File: src/rtl/cmd_pkg.sv
// Shared types and constants for the command-path status responder.
package cmd_pkg;

  localparam int MAX_CH = 8;
  localparam int CH_W   = $clog2(MAX_CH);
  localparam logic [7:0] DEFAULT_HEADER = 8'hA5;

  typedef enum logic [2:0] {
    ST_IDLE,
    ST_HDR,
    ST_MASK,
    ST_DATA,
    ST_CSUM
  } state_t;

endpackage

File: src/rtl/cmd_req_edge.sv
// Registered rising-edge detector: evt is high for the one cycle where req
// is high now but was low at the previous edge.
module cmd_req_edge (
  input  logic CLK,
  input  logic rst_n,
  input  logic req,
  output logic evt
);

  logic prev;

  always_ff @(posedge CLK or negedge rst_n) begin
    if (!rst_n) prev <= 1'b0;
    else        prev <= req;
  end

  assign evt = req & ~prev;

endmodule

File: src/rtl/cmd_status_frame.sv
// Snapshots status channels on a request and streams them as a framed byte
// sequence: header, mask, selected channel bytes, optional XOR checksum.
module cmd_status_frame
  import cmd_pkg::*;
#(
  parameter int         NUM_CH   = 4,
  parameter int         CH_BYTES = 1,
  parameter logic [7:0] HEADER   = DEFAULT_HEADER,
  parameter bit         CSUM_EN  = 1'b1
) (
  input  logic                         CLK,
  input  logic                         rst_n,
  input  logic                         status_req,
  input  logic [NUM_CH-1:0]            status_mask,
  input  logic [NUM_CH*CH_BYTES*8-1:0] status_in,
  input  logic                         tx_ready,
  output logic [7:0]                   tx_data,
  output logic                         tx_valid,
  output logic                         BUSY,
  output logic                         req_dropped
);

  localparam int SNAP_W = NUM_CH*CH_BYTES*8;
  localparam int BIDX_W = (CH_BYTES > 1) ? $clog2(CH_BYTES) : 1;
  localparam logic [BIDX_W-1:0] LAST_B = BIDX_W'(CH_BYTES-1);

  state_t              state;
  logic                evt;
  logic [NUM_CH-1:0]   mask_q, pend_mask, start_mask;
  logic [SNAP_W-1:0]   snap;
  logic [CH_W-1:0]     ch_q, first_ch, nxt_ch;
  logic                has_nxt;
  logic [BIDX_W-1:0]   bidx;
  logic [7:0]          csum, csum_n, mask8;
  logic                pend_vld, xfer, start, take, store;

  cmd_req_edge u_edge (
    .CLK   (CLK),
    .rst_n (rst_n),
    .req   (status_req),
    .evt   (evt)
  );

  function automatic logic [7:0] pick(input logic [SNAP_W-1:0] s, input int c, input int b);
    int idx;
    idx = c*CH_BYTES + b;
    if (idx < NUM_CH*CH_BYTES) pick = s[idx*8 +: 8];
    else                       pick = 8'h00;
  endfunction

  assign xfer       = tx_valid && tx_ready;
  assign csum_n     = csum ^ tx_data;
  assign start      = (state == ST_IDLE) && (pend_vld || evt);
  assign start_mask = pend_vld ? pend_mask : status_mask;
  assign take       = (state == ST_IDLE) && pend_vld;
  assign store      = evt && ((state != ST_IDLE) || pend_vld);

  always_comb begin
    mask8 = '0;
    mask8[NUM_CH-1:0] = mask_q;
  end

  // Priority scan: lowest selected channel, and lowest selected above ch_q.
  always_comb begin
    first_ch = '0;
    nxt_ch   = '0;
    has_nxt  = 1'b0;
    for (int i = NUM_CH-1; i >= 0; i--) begin
      if (mask_q[i]) first_ch = CH_W'(i);
      if (mask_q[i] && (i > int'(ch_q))) begin
        nxt_ch  = CH_W'(i);
        has_nxt = 1'b1;
      end
    end
  end

  // Single pending slot holds only the mask; data is snapshotted at frame start.
  always_ff @(posedge CLK or negedge rst_n) begin
    if (!rst_n) begin
      pend_vld    <= 1'b0;
      pend_mask   <= '0;
      req_dropped <= 1'b0;
    end else begin
      req_dropped <= 1'b0;
      if (take) pend_vld <= 1'b0;
      if (store) begin
        if (pend_vld && !take) begin
          req_dropped <= 1'b1;
        end else begin
          pend_vld  <= 1'b1;
          pend_mask <= status_mask;
        end
      end
    end
  end

  always_ff @(posedge CLK or negedge rst_n) begin
    if (!rst_n) begin
      state    <= ST_IDLE;
      mask_q   <= '0;
      snap     <= '0;
      ch_q     <= '0;
      bidx     <= '0;
      csum     <= '0;
      tx_data  <= 8'h00;
      tx_valid <= 1'b0;
      BUSY     <= 1'b0;
    end else begin
      case (state)
        ST_IDLE: begin
          if (start) begin
            mask_q   <= start_mask;
            snap     <= status_in;
            csum     <= '0;
            tx_data  <= HEADER;
            tx_valid <= 1'b1;
            BUSY     <= 1'b1;
            state    <= ST_HDR;
          end else begin
            BUSY <= 1'b0;
          end
        end
        ST_HDR: if (xfer) begin
          csum    <= csum_n;
          tx_data <= mask8;
          state   <= ST_MASK;
        end
        ST_MASK: if (xfer) begin
          csum <= csum_n;
          if (|mask_q) begin
            ch_q    <= first_ch;
            bidx    <= '0;
            tx_data <= pick(snap, int'(first_ch), 0);
            state   <= ST_DATA;
          end else if (CSUM_EN) begin
            tx_data <= csum_n;
            state   <= ST_CSUM;
          end else begin
            tx_valid <= 1'b0;
            BUSY     <= pend_vld || evt;
            state    <= ST_IDLE;
          end
        end
        ST_DATA: if (xfer) begin
          csum <= csum_n;
          if (bidx != LAST_B) begin
            bidx    <= bidx + 1'b1;
            tx_data <= pick(snap, int'(ch_q), int'(bidx) + 1);
          end else if (has_nxt) begin
            ch_q    <= nxt_ch;
            bidx    <= '0;
            tx_data <= pick(snap, int'(nxt_ch), 0);
          end else if (CSUM_EN) begin
            tx_data <= csum_n;
            state   <= ST_CSUM;
          end else begin
            tx_valid <= 1'b0;
            BUSY     <= pend_vld || evt;
            state    <= ST_IDLE;
          end
        end
        ST_CSUM: if (xfer) begin
          tx_valid <= 1'b0;
          BUSY     <= pend_vld || evt;
          state    <= ST_IDLE;
        end
        default: state <= ST_IDLE;
      endcase
    end
  end

endmodule

File: config.mk
export PLATFORM = ihp-sg13g2
export DESIGN_NAME = cmd_status_frame
export DESIGN_NICKNAME = d
export VERILOG_FILES = /design/src/rtl/cmd_pkg.sv /design/src/rtl/cmd_req_edge.sv /design/src/rtl/cmd_status_frame.sv
export SDC_FILE = /design/constraint.sdc
export NUM_CORES = 1
export LEC_CHECK = 0
export BUFFER_PORTS_ARGS = -buffer_cell sg13g2_buf_2
export CORE_UTILIZATION = 35
export CTS_BUF_LIST = sg13g2_buf_16
export DETAILED_ROUTE_END_ITERATION = 10
export PLACE_DENSITY_LB_ADDON = 0.05
export SETUP_SLACK_MARGIN = 0.5
export SLEW_MARGIN = 10
export SYNTH_ARGS = -nofsm -noshare
export SYNTH_HDL_FRONTEND = slang
export SYNTH_SLANG_ARGS = --single-unit
export TNS_END_PERCENT = 50
File: constraint.sdc
create_clock -name CLK -period 1.7 [get_ports CLK]
set_input_delay 0.255 -clock CLK [delete_from_list [all_inputs] [get_ports CLK]]
set_output_delay 0.255 -clock CLK [all_outputs]
set_load 0.02 [all_outputs]
==> summary.md <==
| Metric | Value |
|---|---|
| Grt ovf | 0 |
| Clock net sink count | 66 |
| Total die area | 29,200 µm² |
| Final WL | 15,100 µm |
| CTS Buf Count | 17 |
| Clock Skew | 0.00935 ns |
| Sw power | 2720 µW |
| N_taps | 0 |
| DR DRC count | 0 |
| Initial antenna violation count | 0 |
| Crit end category | flip-flop |
| Placed wire-length estimate | 11,000 µm |
| Leakage | 0.642 µW |
| Detailed-route via count | 3,368 |
| Htree depth | 4 |
| Worst skew pair latency | 0.22 ns |
| Clock slew at the register clock pins of the worst setup and hold paths | 0.02 ns |
| Slew Viols, Final | 0 |
| Failing checks | max-fanout violations |
| Yosys cell types | 29 |
| Outcome | finished with violations |
| Fmax achieved | 0.810 GHz |
| Synth Instances | 380 |
| CTS Root Cell | buf_16 |
| Max Root-Sink Buffers | 2 |
| CTS tree | built |
| Ports | 51 |
| Port bufs | 50 |
| Yosys reg bits | 66 |
| Power Internal | 6190 µW |
| Worst EP arrival | 1.32 ns |
| Fin crit share | 0.726 |
| Pins over their fanout limit | 1 |
| Mean Syn Cell Area | 17.0 µm² |
| Final setup margin | 0.466 ns |
| Fraction of layout cells with a size suffix above 1 | 0.255 |
| Pin count of the biggest net entering global routing | 17 |
| Worst vdd ir | 11.4 mV |
| Slowest stage delay, CP | 0.23 ns |
| Vias in the first global route | 3,428 |
| DR WL/cell | 28.5 µm |
| Final nets | 557 |
| Required @ worst endpoint | 1.79 ns |
| Final setup viols | 0 |
| Layout area overhead | 31.5% |
| Die W | 171 µm |
| Iteration-0 DRC Markers | 182 |
| Sequential group share of total power | 0.410 |
| Final hold violations | 0 |
| Simple-gate portion of the synthesized area | 0.163 |
| RSZ-0062 raised after global routing | yes |
| Row cnt | 35 |
| Max-slew headroom | 0.908 |
| Worst-Margin Slew | 0.231 ns |
| Comb pwr share | 0.358 |
| Core area | 17,900 µm² |
| Vias per Instance | 6.37 |
| RePlAce Congestion | 0.478 |
| CP cell instances | buf_1 > buf_2 > nand2_1 > o21ai_1 > and3_1 > o21ai_1 > a21oi_2 > nor3_2 > nor3_2 |
| Crit Path Max Fanout | 5 |
| Hold Path Stages | 1 |
| Initial core utilization | 0.362 |
| Max-cap violations | 0 |
| Net count after synthesis | 420 |
| Startpoint types | flip-flop |
| Hold Slack | 0.139 ns |
| XOR/XNOR Fraction of Synth Area | 0.00897 |
| Register-to-Register Path Depth | 9 |
| Post-route ant nets | 0 |
| Worst min-delay path category | primary input to flip-flop |
| Sequential area share after synthesis | 0.499 |
| Antenna diodes | 0 |
| Setup TNS | 0 ns |
| Worst slack at placement | 0.272 ns |
| Crit path kind | flip-flop to flip-flop |
| Mapped cell area | 6480 µm² |
| Complex-gate fraction of the synthesized area | 0.169 |
| Warnings, synthesis | 1 |
| Max stage delay cell, worst path | dfrbpq_2 |
| Clk pwr share | 0.232 |
| Largest family of logic cells by synthesized area | compound AO/OA/AOI/OAI gates |
| Die Ht | 171 µm |
| Drt pass-1 iters | 4 |
| Tmin final | 1.23 ns |
| Switching part of the total power | 0.305 |
| Post-synthesis mux area share | 0.118 |
| P per Cell Area | 1050 nW/µm² |
| First-pass GRT wire length | 22,800 µm |
| GRT Total Usage | 0.0710 |
-- synthesized netlist by cell type, drive strengths merged --
cell type  count  area share
a22oi         31       0.052
mux2          42        0.12
a21oi         32       0.045
nand2b        13       0.020
nor3          17       0.026
a21o           3      0.0059
dfrbpq        66        0.50
nand3b         3      0.0059
nand2         20       0.022
xnor2          4      0.0090
a221oi         2      0.0045
or2            8       0.011
or3            2      0.0039
and3           1      0.0020
nor4           6       0.010
and2           4      0.0056
inv           19       0.016
nand3          3      0.0042
o21ai         44       0.062
nor2b          9       0.014
nand4          1      0.0017
nor2          31       0.036
buf           19       0.027
-- timing repair --
action                                  CTS  global route
hold buffers                              0             0
endpoints found under the setup margin   52            42
pin swaps                                13            20
gates cloned                              0             0
setup buffers                            24            19
gates resized for setup                  32            23
-- final timing paths --
kind | from | endpoint | slack [ns]
worst max-delay path | mask_q[3] | tx_data[3] | 0.47
worst min-delay path | status_req | u_edge.prev | 0.14
worst max register to register | mask_q[3] | tx_data[3] | 0.47
worst min register to register | csum[5] | csum[5] | 0.31
max in group asynchronous | rst_n | csum[5] | 0.93
min in group asynchronous | rst_n | snap[7] | 0.32
-- cell usage in the layout, fill, tap and decap left out, types with 6 or more instances in the layout --
cell type / instances
buf_16: 17
buf_1: 58
nor2b_1: 6
or2_1: 8
nor3_1: 9
nor2_1: 27
dfrbpq_2: 9
a21oi_1: 29
buf_2: 72
dfrbpq_1: 57
nor3_2: 8
o21ai_1: 44
inv_1: 33
mux2_1: 42
nand2b_1: 9
nand2_1: 17
a22oi_1: 31
-- logic make-up (layout without fill, tap and decap cells) --
family | Yosys count | in the layout
mux | 42 | 42
xor+xnor | 4 | 4
buf+inv | 38 | 187
compound gates | 112 | 112
flops | 66 | 66
simple gates | 118 | 118
-- stage by stage --
step                instances  total power [µW]  utilization  area (µm²)
finish                    529              8910        0.476        8520
global route              529              9440        0.476        8520
CTS                       510              8720        0.462        8280
detailed placement        455              6340        0.397        7100
global placement          455              6350        0.397        7100
floorplan                 380              5470            -        6480
-- routing by layer --
metal / GRT usage / wire length (µm) / vias up
Metal1: - / - / 1707
Metal2: 0.173 / 7590 / 1526
Metal3: 0.115 / 6680 / 135
Metal4: 0.00202 / 783 / 0
Metal5: 0 / 0 / -
-- worst max-delay path: cells and delay by family (launching register included) --
kind	cells	cell delay, ns
AOI/OAI and AO/OA	3	0.31
buffers and inverters	2	0.20
DFF	1	0.23
and+or+nand+nor	4	0.37
-- layout make-up --
type	count	area [µm²]
clock inverters	14	76.2
fillers	1076	9390
repair buffers	137	1210
multi-input cells	276	3100
inverters	19	103
clock buffers	17	771
flip-flops and latches	66	3250
-- power by group through the flow --
stage                     registers [µW]  clock network, µW  logic [µW]
after floorplan                     3480                  0        1990
after global placement              3660                  0        2700
after detailed placement            3650                  0        2690
after CTS                           3660               2100        2960
after global routing                3750               2160        3520
final                               3650               2060        3190
-- flip-flops by register name (all words and copies together), names as in the netlist --
signal,flops
pend_mask,4
BUSY,1
tx_valid,1
snap,32
state,3
mask_q,4
ch_q,2
pend_vld,1
csum,8
u_edge.prev,1
tx_data,8
req_dropped,1
Power figures use the tool's default switching activity.
